$ cat src/rtl/fft_frame_rx.sv
// ---------------------------------------------------------------------------
// fft_frame_rx
//
// Receives the bin stream from an FFT core and forwards it through one
// register slice. Each output beat is tagged with its bin index and with
// start/end-of-frame flags. The block also checks that the FFT's tlast
// matches the configured frame length.
//
// The frame length comes from curr_nfft (10/9/8/7 -> 1024/512/256/128 bins;
// any other value means 1024). It is sampled on the first beat of each frame,
// so changing curr_nfft mid-frame only affects the next frame.
//
// Ports
//   clk, rst           system clock, asynchronous active-high reset
//   curr_nfft[4:0]     log2 FFT length
//   s_axis_*           FFT output stream (tdata = {im[31:16], re[15:0]})
//   m_tdata/m_tvalid   registered beat toward downstream, m_tready handshake
//   m_bin[9:0]         bin index of the beat on m_tdata
//   m_sof/m_eof        first / last beat of a frame
//   frame_done         pulse when the last beat of a frame is taken
//   err_tlast_early    pulse: tlast came before the terminal bin
//   err_tlast_missing  pulse: terminal bin came without tlast
//   err_clr            synchronous clear of err_count
//   err_count[15:0]    saturating error count
//
// Build option
//   FFT_RX_ERR_CNT_EN  when defined, err_count counts error pulses. When it is
//                      undefined, err_count is tied to 0 and err_clr is unused.
// ---------------------------------------------------------------------------
module fft_frame_rx (
  input  logic        clk,
  input  logic        rst,
  input  logic [4:0]  curr_nfft,
  input  logic [31:0] s_axis_tdata,
  input  logic        s_axis_tvalid,
  input  logic        s_axis_tlast,
  output logic        s_axis_tready,
  output logic [31:0] m_tdata,
  output logic        m_tvalid,
  input  logic        m_tready,
  output logic [9:0]  m_bin,
  output logic        m_sof,
  output logic        m_eof,
  output logic        frame_done,
  output logic        err_tlast_early,
  output logic        err_tlast_missing,
  input  logic        err_clr,
  output logic [15:0] err_count
);

  typedef enum logic {IDLE, RUN} state_t;

  state_t      state_q, state_d;
  logic [9:0]  cnt_q, cnt_d;
  logic [9:0]  term_q, term_d;
  logic        m_tvalid_q;
  logic [31:0] m_tdata_q;
  logic [9:0]  m_bin_q;
  logic        m_sof_q;
  logic        m_eof_q;
  logic        err_early_q;
  logic        err_missing_q;

  logic        in_acc;
  logic [9:0]  term_eff;
  logic        at_term;
  logic        end_frame;

  function automatic logic [9:0] nfft_to_term(input logic [4:0] nfft);
    case (nfft)
      5'd9:    return 10'd511;
      5'd8:    return 10'd255;
      5'd7:    return 10'd127;
      default: return 10'd1023;
    endcase
  endfunction

  // The slice can take a new beat whenever it is empty or is being emptied.
  assign s_axis_tready = !m_tvalid_q || m_tready;
  assign in_acc        = s_axis_tvalid && s_axis_tready;

  // In IDLE the frame has not latched its length yet, so the first beat
  // uses the live configuration. After that the latched terminal is used.
  assign term_eff  = (state_q == IDLE) ? nfft_to_term(curr_nfft) : term_q;
  assign at_term   = (cnt_q == term_eff);
  assign end_frame = at_term || s_axis_tlast;

  always_comb begin
    state_d = state_q;
    cnt_d   = cnt_q;
    term_d  = term_q;
    if (in_acc) begin
      if (state_q == IDLE) begin
        term_d = term_eff;
      end
      // Whether tlast is early, missing or on time, the frame ends here,
      // so the counter resynchronises to the FFT on the next beat.
      if (end_frame) begin
        cnt_d   = 10'd0;
        state_d = IDLE;
      end else begin
        cnt_d   = cnt_q + 10'd1;
        state_d = RUN;
      end
    end
  end

  always_ff @(posedge clk or posedge rst) begin
    if (rst) begin
      state_q       <= IDLE;
      cnt_q         <= 10'd0;
      term_q        <= 10'd1023;
      m_tvalid_q    <= 1'b0;
      m_tdata_q     <= 32'd0;
      m_bin_q       <= 10'd0;
      m_sof_q       <= 1'b0;
      m_eof_q       <= 1'b0;
      err_early_q   <= 1'b0;
      err_missing_q <= 1'b0;
    end else begin
      state_q       <= state_d;
      cnt_q         <= cnt_d;
      term_q        <= term_d;
      err_early_q   <= in_acc && s_axis_tlast && !at_term;
      err_missing_q <= in_acc && at_term && !s_axis_tlast;
      if (in_acc) begin
        m_tvalid_q <= 1'b1;
        m_tdata_q  <= s_axis_tdata;
        m_bin_q    <= cnt_q;
        m_sof_q    <= (state_q == IDLE);
        m_eof_q    <= end_frame;
      end else if (m_tready) begin
        m_tvalid_q <= 1'b0;
      end
    end
  end

  assign m_tvalid          = m_tvalid_q;
  assign m_tdata           = m_tdata_q;
  assign m_bin             = m_bin_q;
  assign m_sof             = m_sof_q;
  assign m_eof             = m_eof_q;
  assign err_tlast_early   = err_early_q;
  assign err_tlast_missing = err_missing_q;
  assign frame_done        = m_tvalid_q && m_tready && m_eof_q;

`ifdef FFT_RX_ERR_CNT_EN
  logic [15:0] err_count_q;

  always_ff @(posedge clk or posedge rst) begin
    if (rst) begin
      err_count_q <= 16'd0;
    end else if (err_clr) begin
      err_count_q <= 16'd0;
    end else if ((err_early_q || err_missing_q) && (err_count_q != 16'hFFFF)) begin
      err_count_q <= err_count_q + 16'd1;
    end
  end

  assign err_count = err_count_q;
`else
  logic unused_err_clr;
  assign unused_err_clr = err_clr;
  assign err_count      = 16'd0;
`endif

endmodule

$ cat config.mk
export PLATFORM = asap7
export DESIGN_NAME = fft_frame_rx
export DESIGN_NICKNAME = d
export VERILOG_FILES = /design/src/rtl/fft_frame_rx.sv
export SDC_FILE = /design/constraint.sdc
export NUM_CORES = 1
export LEC_CHECK = 0
export BUFFER_PORTS_ARGS = -buffer_cell BUFx4_ASAP7_75t_R
export CORE_MARGIN = 1
export CORE_UTILIZATION = 54
export CORNER = BC
export DETAILED_ROUTE_END_ITERATION = 8
export PLACE_DENSITY = 0.83
export SLEW_MARGIN = 20
export SYNTH_ARGS = -nofsm -noshare
export SYNTH_HDL_FRONTEND = slang
export SYNTH_SLANG_ARGS = --single-unit
$ cat constraint.sdc
# times in ps, capacitances in fF
create_clock -name clk -period 255 [get_ports clk]
set_input_delay 51 -clock clk [delete_from_list [all_inputs] [get_ports clk]]
set_output_delay 51 -clock clk [all_outputs]
set_load 0.5 [all_outputs]
# After elaboration in Yosys (flattened, before gate mapping)
# Index checks and enable logic that the tools add are counted.
[word_totals]
reg_bits = 68
input_bits = 43
out_inout_bits = 65
word_cells = 36
[op_classes]
n_addsub = 1
n_eq_ne = 4
muxes = 6
bitwise = 1
reduce_logical = 14
[ops]
columns = ["operator", "n"]
rows = [
  ["10-bit one-hot mux with 3 select lines", 1],
  ["10-bit 2-to-1 mux", 2],
  ["10-bit by 1-bit adder with 10-bit output, second input constant", 1],
  ["10-bit equality test", 1],
  ["5-bit by 4-bit equality test with 1-bit output, second input constant", 2],
  ["1-bit logical AND", 7],
  ["5-bit by 3-bit equality test with 1-bit output, second input constant", 1],
  ["1-bit logical NOT", 3],
  ["1-bit 2-to-1 mux", 3],
  ["1-bit logical OR", 2],
  ["2-bit AND reduction", 1],
  ["2-bit nonzero test", 1],
  ["1-bit NOT", 1],
]

# Logic depth before layout (Yosys ltp)
# Gate-level depths: netlist of the first run.
[logic_depth]
depth_word = 6
depth_mapped = 9
ltp_nobuf = 7

# Worst setup path after synthesis of the first run
# Ideal clock, no wire load.
[synth_path]
kind = "reg-to-reg"
startpoint = "register cnt_q[6]"
endpoint = "register m_eof_q (netlist: m_eof)"
setup_time_ps = 14.7
arrival_ps = 224.0
setup_slack_ps = 16.3
stages_incl_launch_ff = 9
path_buffers = 1
synth_period_minus_slack_ps = 238.7
cell_sequence = "DFFASRHQNx1 -> INVx1 -> OR5x1 -> OA211x2 -> AOI211x1 -> AND5x2 -> OR3x1 -> BUFx6f -> OA21x2"
[synth_via]
elab_chain_len = 2
[synth_lines]
columns = ["element", "line", "rtl"]
rows = [
  ["start: declaration", "54", "logic [9:0] cnt_q, cnt_d;"],
  ["start signal: assignment", "122", "cnt_q <= cnt_d;"],
  ["10-bit equality test", "85", "assign at_term = (cnt_q == term_eff);"],
  ["1-bit logical OR", "86", "assign end_frame = at_term || s_axis_tlast;"],
  ["end signal: assignment", "131", "m_eof_q <= end_frame;"],
  ["end: declaration", "60", "logic m_eof_q;"],
]
# No other way between the ends.
# A chain may end at the register's enable or synchronous reset.

# Worst setup path after layout of the first run
[layout_path]
startpoint = "register state_q"
endpoint = "register cnt_q[1]"
[layout_via]
elab_chain_len = 4
[layout_lines]
columns = ["element", "line", "rtl"]
rows = [
  ["start: declaration", "53", "state_t state_q, state_d;"],
  ["start signal: assignment", "121", "state_q <= state_d;"],
  ["10-bit 2-to-1 mux", "84", "assign term_eff = (state_q == IDLE) ? nfft_to_term(curr_nfft) : term_q;"],
  ["10-bit equality test", "85", ""],
  ["1-bit logical OR", "86", ""],
  ["10-bit 2-to-1 mux", "98", "if (end_frame) begin"],
]
# No other way between the ends.

==> results of run 1 <==
power breakdown:
| part | switching (mW) | total [mW] | internal, mW |
|---|---|---|---|
| registers | 0.0325 | 0.440 | 0.408 |
| clock network | 0.152 | 0.234 | 0.0825 |
| logic | 0.137 | 0.329 | 0.192 |
| total | 0.322 | 1.00 | 0.682 |
flip-flops by register name, indices dropped and copies added, names as in the netlist:
signal and count:
term_q 10, cnt_q 10, state_q 1, err_tlast_missing 1
m_tvalid 1, err_tlast_early 1, m_eof 1, m_bin 10
m_sof 1, m_tdata 32
cells by family after synthesis:
logic type,count (synthesis),share of synthesized area
simple gates,100,0.1826
compound gates,86,0.1804
buf+inv,105,0.1166
flops,68,0.5030
xor+xnor,5,0.01565
other cells,2,0.001707
cell usage in the layout (no fill, tap or decap), types with 2 or more instances in the layout:
cell type and count:
BUFx4 90, AND3x1 5, AO21x1 12, NAND2x1 25
TIELOx1 16, OR2x2 38, INVx4 3, OR3x1 10
OA21x2 52, OAI21x1 4, TIEHIx1 68, BUFx6f 2
OAI22x1 5, OA211x2 4, XNOR2x2 3, INVx1 67
NOR2x1 5, BUFx2 10, OR5x1 4, AOI21x1 6
DFFASRHQNx1 68, BUFx3 18, XOR2x2 2, OR4x1 7
worst min-delay path by stage:
stage | slack, ps | cells after the start | to | start
finish | 20 | 3 | m_tvalid | s_axis_tvalid
floorplan | 39 | 1 | term_q[8] | term_q[8]
global placement | 40 | 1 | term_q[8] | term_q[8]
CTS | 18 | 3 | m_tvalid | s_axis_tvalid
global route | 17 | 3 | m_tvalid | s_axis_tvalid
detailed placement | 41 | 1 | term_q[8] | term_q[8]
stage by stage:
stage,utilization,area [um2],power [mW],worst slack [ps]
floorplan,-,54.84,0.6634,14.32
global placement,0.7109,64.94,0.7757,7.011
detailed placement,0.7109,64.94,0.7802,6.332
CTS,0.7256,66.28,1.008,25.54
global route,0.7256,66.28,1.040,17.17
finish,0.7256,66.28,1.003,24.65
metal layers:
layer  global-route usage  vias up  routed length, um
M2                 0.1757     1921                319
M7                      0        -                  0
M3                 0.1739      235                445
M1                      -     1391                  -
M4                0.03391       73                 95
M5                0.03691        0                 62
M6                      0        0                  0
cell type report:
type | instances | area, um2
clock buffers | 11 | 0.9040
clock inverters | 5 | 0.4374
fillers | 493 | 25.06
inverters | 68 | 2.989
multi-input cells | 191 | 19.41
flip-flops and latches | 68 | 25.78
well taps | 70 | 2.041
tie cells | 84 | 3.674
repair buffers | 110 | 11.05
worst reg2reg max path, stage delays in order (launching register included):
cell         delay [ps]
DFFASRHQNx1          51
BUFx3                25
OR5x1                29
OA211x2              27
AOI211x1             13
AND5x2               34
BUFx6f               18
OA211x2              22
AOI21x1               7
==> reports/summary.txt, run 1 <==
CP Data Required Time -> 296 ps
final hold violation count -> 0
crit path time final -> 230.3 ps
Root Driver -> BUFx2
Nets -> 575
post-synthesis sequential area ratio -> 0.5030
clock skew -> 4.729 ps
postcts setup bufs -> 0
Worst EP arrival -> 272 ps
area delta synth->final -> 29.33%
PD cells -> 15,140 mW/mm2
Antenna Diode Count -> 0
global-route wire length before repair -> 1.527 mm
CTS clk-pin slew, worst paths -> 28 ps
Cell Area, Synth -> 51.25 um2
Slew Viols, Final -> 0
num rows -> 35
maxcap violations -> 0
endpoints failing setup -> 0
CP endpoint kind -> flip-flop
synth unique cells -> 32
Yosys Warn Count -> 1
worst r2r dst -> cnt_q[1]
Synth top area share -> 0.5030
CP Buf/Inv Count -> 2
Top cell by count, worst path -> OA211x2
Inst Count DP -> 591
highest clock rate -> 4341 MHz
Clock Path Buffers -> 2
drt first pass iters -> 3
post-synthesis cell count -> 366
ys async rst share -> 1.000
Die W -> 11.74 um
setup slack, reg-to-reg -> 25 ps
TritonCTS clock tree -> built
hold buffer count at CTS -> 0
Avg Inst Size Synth -> 0.1400 um2
Worst setup endpoint -> cnt_q[1]
Via Count -> 3,620
Crit path max-delay family -> compound AO/OA/AOI/OAI gates
clock sink count -> 68
WL final -> 922 um
Total GRT Usage -> 0.08531
RSZ-0062 raised after global routing -> no
Worst Hold Class -> input pin to flip-flop
Worst-Skew Late Latency -> 47 ps
R2R cell count -> 8
status -> complete, no violations
First DRT Iteration DRCs -> 69
CTS Buf Count -> 9
Setup crit start -> state_q
startpoint types -> flip-flop
grt total ovfl -> 0
FF-to-FF Start -> state_q
crit-path cells -> BUFx3 -> OR5x1 -> OA211x2 -> AOI211x1 -> AND5x2 -> BUFx6f -> OA211x2 -> AOI21x1
via/cell ratio -> 5.964
total die area -> 137.9 um2
Resized cells post-CTS -> 0
worst rel slew slack -> 0.5933
WP depth -> 8
CP max-delay cell -> DFFASRHQNx1
hold slack -> 19.69 ps
number of H-tree levels -> 3
vias in the first global route -> 3,534
critical path class -> flip-flop to flip-flop
final cell count without fillers -> 607
worst slew pin tran -> 130.2 ps
final worst path period share -> 0.9033
# DRC -> 0
routed len/inst -> 1.519 um
commonest cells in the synthesized netlist -> DFFASRHQNx1, INVx1, OA21x2
# port buffers -> 90
leakage power -> 34.93 nW
dpl hpwl -> 724 um
largest area contributor in the netlist -> DFFASRHQNx1
VDD IR max -> 4.273 mV
#FFs+latches synth -> 68
placer congestion estimate -> 0.5497
I/O Pins -> 108
Final TNS setup -> 0 ps
share of layout cells above drive strength 1 -> 0.4283
antenna-violating nets left -> 0
Die H -> 11.74 um
Crit Path Max Fanout -> 12
core area -> 91.34 um2
slowest stage delay, CP -> 51 ps
ys flop type -> DFFASRHQNx1
Area contributors post-synth -> DFFASRHQNx1, OA21x2, OR2x2
Initial Util -> 0.5611
largest net degree at the start of global routing -> 37
Note: power is estimated with default switching activity, not from simulation.
==> inputs of run 2 (changes only) <==
--- a/config.mk
+++ b/config.mk
@@ -6,11 +6,12 @@
 export NUM_CORES = 1
 export LEC_CHECK = 0
 export BUFFER_PORTS_ARGS = -buffer_cell BUFx4_ASAP7_75t_R
+export CORE_ASPECT_RATIO = 1.1
 export CORE_MARGIN = 1
-export CORE_UTILIZATION = 54
+export CORE_UTILIZATION = 31
 export CORNER = BC
 export DETAILED_ROUTE_END_ITERATION = 8
-export PLACE_DENSITY = 0.83
+export PLACE_DENSITY = 0.54
 export SLEW_MARGIN = 20
 export SYNTH_ARGS = -nofsm -noshare
 export SYNTH_HDL_FRONTEND = slang
==> reports/summary.txt, run 2 (synthesis gave the netlist of run 1 again) <==
Clock Path Buffers -> 2
total die area -> 220.8 um2
RSZ-0062 raised after global routing -> no
global-route wire length before repair -> 1.683 mm
Power, Total -> 1.070 mW
clock skew -> 2.844 ps
vias in the first global route -> 3,500
highest clock rate -> 4130 MHz
Resized cells post-CTS -> 0
R2R cell count -> 8
dpl hpwl -> 754.9 um
leakage power -> 35.53 nW
area delta synth->final -> 32.18%
via/cell ratio -> 5.657
Register Area -> 25.78 um2
Via Count -> 3,592
FF-to-FF Start -> state_q
crit path time final -> 242.1 ps
routed len/inst -> 1.606 um
grt total ovfl -> 0
endpoints failing setup -> 0
Root Driver -> BUFx4
largest net degree at the start of global routing -> 56
CTS Buf Count -> 9
area of the multi-input gates -> 19.41 um2
TritonCTS clock tree -> built
First DRT Iteration DRCs -> 111
wire length on M4 -> 70 um
Crit Path Max Fanout -> 13
worst slew pin tran -> 85.17 ps
FILL cells -> 869
Worst Hold Class -> input pin to async pin
worst r2r dst -> err_tlast_missing
final worst path period share -> 0.9496
max reg flops -> 32
Slew Viols, Final -> 0
worst rel slew slack -> 0.7339
final hold violation count -> 0
most common cell after layout, fill and taps aside -> BUFx4
dpl ws -> -2.392 ps
drt first pass iters -> 3
final worst setup slack -> 12.86 ps
share of layout cells above drive strength 1 -> 0.4283
startpoint types -> flip-flop
hold buffer count at CTS -> 0
VDD IR max -> 3.433 mV
Die W -> 14.26 um
Worst-Skew Late Latency -> 47 ps
Nets -> 577
placer congestion estimate -> 0.5580
M3 Wirelength -> 485 um
critical path class -> flip-flop to flip-flop
# DRC -> 0
Die H -> 15.49 um
M2 Wirelength -> 403 um
maxcap violations -> 0
clock sink count -> 68
CP Data Required Time -> 288 ps
status -> complete, no violations
PD cells -> 15,790 mW/mm2
antenna-violating nets left -> 0
postcts setup bufs -> 0
num rows -> 49
setup slack, reg-to-reg -> 13 ps
CP endpoint kind -> flip-flop
core area -> 161.5 um2
# port buffers -> 90
Initial Util -> 0.3174
CTS clk-pin slew, worst paths -> 16 ps
WL final -> 1.020 mm
Total GRT Usage -> 0.05900
Worst EP arrival -> 275 ps
commonest non-fill, non-tap cells in the layout -> BUFx4, DFFASRHQNx1, TIEHIx1
Antenna Diode Count -> 0
number of H-tree levels -> 3
I/O Pins -> 108
-- run 2: changes by cell type in the layout (fill, tap and decap cells not counted) --
| cell | before | now |
|---|---|---|
| BUFx8 | 1 | 4 |
| INVx5 | 1 | 0 |
| BUFx4 | 90 | 99 |
| BUFx2 | 10 | 0 |
| BUFx6f | 2 | 4 |
| INVx4 | 3 | 0 |
-- run 2: cell type report --
class | instances | area share
Tap cell | 98 | 0.04219
Timing Repair Buffer | 112 | 0.1675
Clock inverter | 1 | 0.001076
Sequential cell | 68 | 0.3805
Clock buffer | 13 | 0.02389
Multi-Input combinational cell | 191 | 0.2865
Inverter | 68 | 0.04412
Tie cell | 84 | 0.05424
-- run 2: how the worst max path moves through the flow --
| stage | startpoint | to | cells past startpoint |
|---|---|---|---|
| finish | state_q | err_tlast_missing | 8 |
| global route | cnt_q[6] | err_tlast_missing | 8 |
| CTS | cnt_q[6] | err_tlast_missing | 8 |
| detailed placement | curr_nfft[1] | cnt_q[4] | 9 |
| global placement | curr_nfft[1] | cnt_q[9] | 9 |
| floorplan | rst | term_q[0] | 1 |
-- run 2: worst max-delay path, stage by stage (launching register included) --
cell and delay, ps:
DFFASRHQNx1 52, BUFx6f 23, OR5x1 27, OA211x2 27
AOI211x1 14, AND5x2 32, BUFx6f 17, BUFx3 15
AND3x1 17
-- run 2: power by group --
part | internal (mW) | switching [mW]
logic | 0.196 | 0.141
clock network | 0.156 | 0.137
registers | 0.409 | 0.0300
total | 0.762 | 0.308
-- run 2: per-layer routing --
layer,GRT usage,vias to the layer above,share of wire
M4,0.02413,64,0.069
M5,0.02595,0,0.059
M7,0,-,0
M6,0,0,0
M1,-,1393,-
M3,0.1164,172,0.48
M2,0.1235,1963,0.40
-- run 2: through the flow --
stage | util | TNS [ps] | instances | hold slack, ps | area [um2]
6_report | 0.4195 | 0 | 635 | 20.74 | 67.74
5_1_grt | 0.4195 | 0 | 635 | 17.88 | 67.74
3_3_place_gp | 0.4091 | -0.9188 | 621 | 40.01 | 66.05
2_1_floorplan | - | 0 | 448 | 38.58 | 54.84
4_1_cts | 0.4195 | 0 | 635 | 19.02 | 67.74
3_5_place_dp | 0.4091 | -11.47 | 621 | 39.93 | 66.05
==> inputs of run 3 (changes only) <==
--- a/config.mk
+++ b/config.mk
@@ -8,10 +8,10 @@
 export BUFFER_PORTS_ARGS = -buffer_cell BUFx4_ASAP7_75t_R
 export CORE_ASPECT_RATIO = 1.1
 export CORE_MARGIN = 1
-export CORE_UTILIZATION = 31
+export CORE_UTILIZATION = 54
 export CORNER = BC
 export DETAILED_ROUTE_END_ITERATION = 8
-export PLACE_DENSITY = 0.54
+export PLACE_DENSITY = 0.83
 export SLEW_MARGIN = 20
 export SYNTH_ARGS = -nofsm -noshare
 export SYNTH_HDL_FRONTEND = slang
==> reports/summary.txt, run 3 (synthesis gave the netlist of run 1 again) <==
RSZ-0062 raised after global routing -> no
CTS Buf Count -> 9
highest clock rate -> 4082 MHz
final cell count without fillers -> 609
startpoint types -> flip-flop
CP Buf/Inv Count -> 1
Crit path max-delay family -> simple AND/OR/NAND/NOR gates
final worst setup slack -> 10.03 ps
leakage power -> 35.12 nW
Worst-Skew Late Latency -> 46 ps
FILL cells -> 461
R2R cell count -> 8
clock sink count -> 68
Worst EP arrival -> 277 ps
share of layout cells above drive strength 1 -> 0.4262
PD cells -> 15,720 mW/mm2
postcts setup bufs -> 0
WL final -> 950 um
# DRC -> 0
Resized cells post-CTS -> 0
CTS clk-pin slew, worst paths -> 25 ps
crit path time final -> 245.0 ps
critical path class -> flip-flop to flip-flop
VDD IR max -> 5.015 mV
grt total ovfl -> 0
crit-path cells -> XNOR2x2 -> NAND3x1 -> AO21x1 -> AOI211x1 -> AND5x2 -> OR3x1 -> BUFx6f -> OAI22x1
M2 Wirelength -> 328 um
hold buffer count at CTS -> 0
max reg flops -> 32
routed len/inst -> 1.560 um
placer congestion estimate -> 0.5334
final worst path period share -> 0.9607
I/O Pins -> 108
final hold violation count -> 0
total die area -> 137.9 um2
antenna-violating nets left -> 0
maxcap violations -> 0
dpl hpwl -> 738.5 um
clock skew -> 3.678 ps
vias in the first global route -> 3,538
worst rel slew slack -> 0.7055
global-route wire length before repair -> 1.577 mm
Via Count -> 3,569
via/cell ratio -> 5.860
dpl ws -> 2.705 ps
Inst Count DP -> 593
drt first pass iters -> 3
slowest stage delay, CP -> 62 ps
TritonCTS clock tree -> built
Die W -> 11.29 um
Worst Hold Class -> input pin to async pin
Slew Viols, Final -> 0
CP endpoint kind -> flip-flop
Root Driver -> BUFx2
Crit Path Max Fanout -> 6
commonest non-fill, non-tap cells in the layout -> BUFx4, DFFASRHQNx1, TIEHIx1
# port buffers -> 90
Initial Util -> 0.5556
most common cell after layout, fill and taps aside -> BUFx4
WP depth -> 8
area delta synth->final -> 30.10%
worst slew pin tran -> 94.24 ps
endpoints failing setup -> 0
M3 Wirelength -> 461 um
Antenna Diode Count -> 0
First DRT Iteration DRCs -> 84
Nets -> 573
status -> complete, no violations
Total GRT Usage -> 0.08886
Clock Path Buffers -> 2
core area -> 92.25 um2
wire length on M4 -> 90 um
Final TNS setup -> 0 ps
CP max-delay cell -> DFFASRHQNx1
largest net degree at the start of global routing -> 53
Die H -> 12.22 um
CP Data Required Time -> 287 ps
number of H-tree levels -> 3
num rows -> 37
run 3: path summary, 6_finish.rpt:
kind,startpoint,end,slack [ps]
max in group asynchronous,rst,m_tdata[6],165
setup reg to reg,cnt_q[5],cnt_q[8],10
setup / recovery,cnt_q[5],cnt_q[8],10
hold / removal,rst,m_tdata[14],16
min in group clk,s_axis_tvalid,m_tvalid,20
hold reg to reg,term_q[8],term_q[8],40
run 3: cell type report:
type / instances / area, um2 / share of cell area
Timing Repair Buffer: 108 / 11.05 / 0.1658
Clock buffer: 14 / 1.443 / 0.02165
Sequential cell: 68 / 25.78 / 0.3866
Tie cell: 84 / 3.674 / 0.05511
Clock inverter: 2 / 0.1750 / 0.002624
Multi-Input combinational cell: 191 / 19.41 / 0.2911
Inverter: 68 / 2.989 / 0.04483
Tap cell: 74 / 2.158 / 0.03236
run 3: power breakdown:
| group | switching (mW) | internal (mW) |
|---|---|---|
| Sequential | 0.0303 | 0.407 |
| Combinational | 0.141 | 0.196 |
| Clock | 0.141 | 0.132 |
run 3: metal layers:
layer | vias to the layer above | GRT usage
M1 | 1387 | -
M2 | 1919 | 0.1811
M3 | 189 | 0.1774
M4 | 72 | 0.03719
M5 | 2 | 0.04340
M6 | 0 | 0
M7 | - | 0
run 3: metrics by stage:
step	area [um2]	total power, mW	hold slack (ps)	utilization
2_1_floorplan	54.84	0.6634	38.58	-
3_3_place_gp	65.06	0.7806	39.86	0.7052
3_5_place_dp	65.06	0.7861	39.82	0.7052
4_1_cts	66.67	1.054	16.80	0.7228
5_1_grt	66.67	1.085	13.29	0.7228
6_report	66.67	1.048	16.14	0.7228
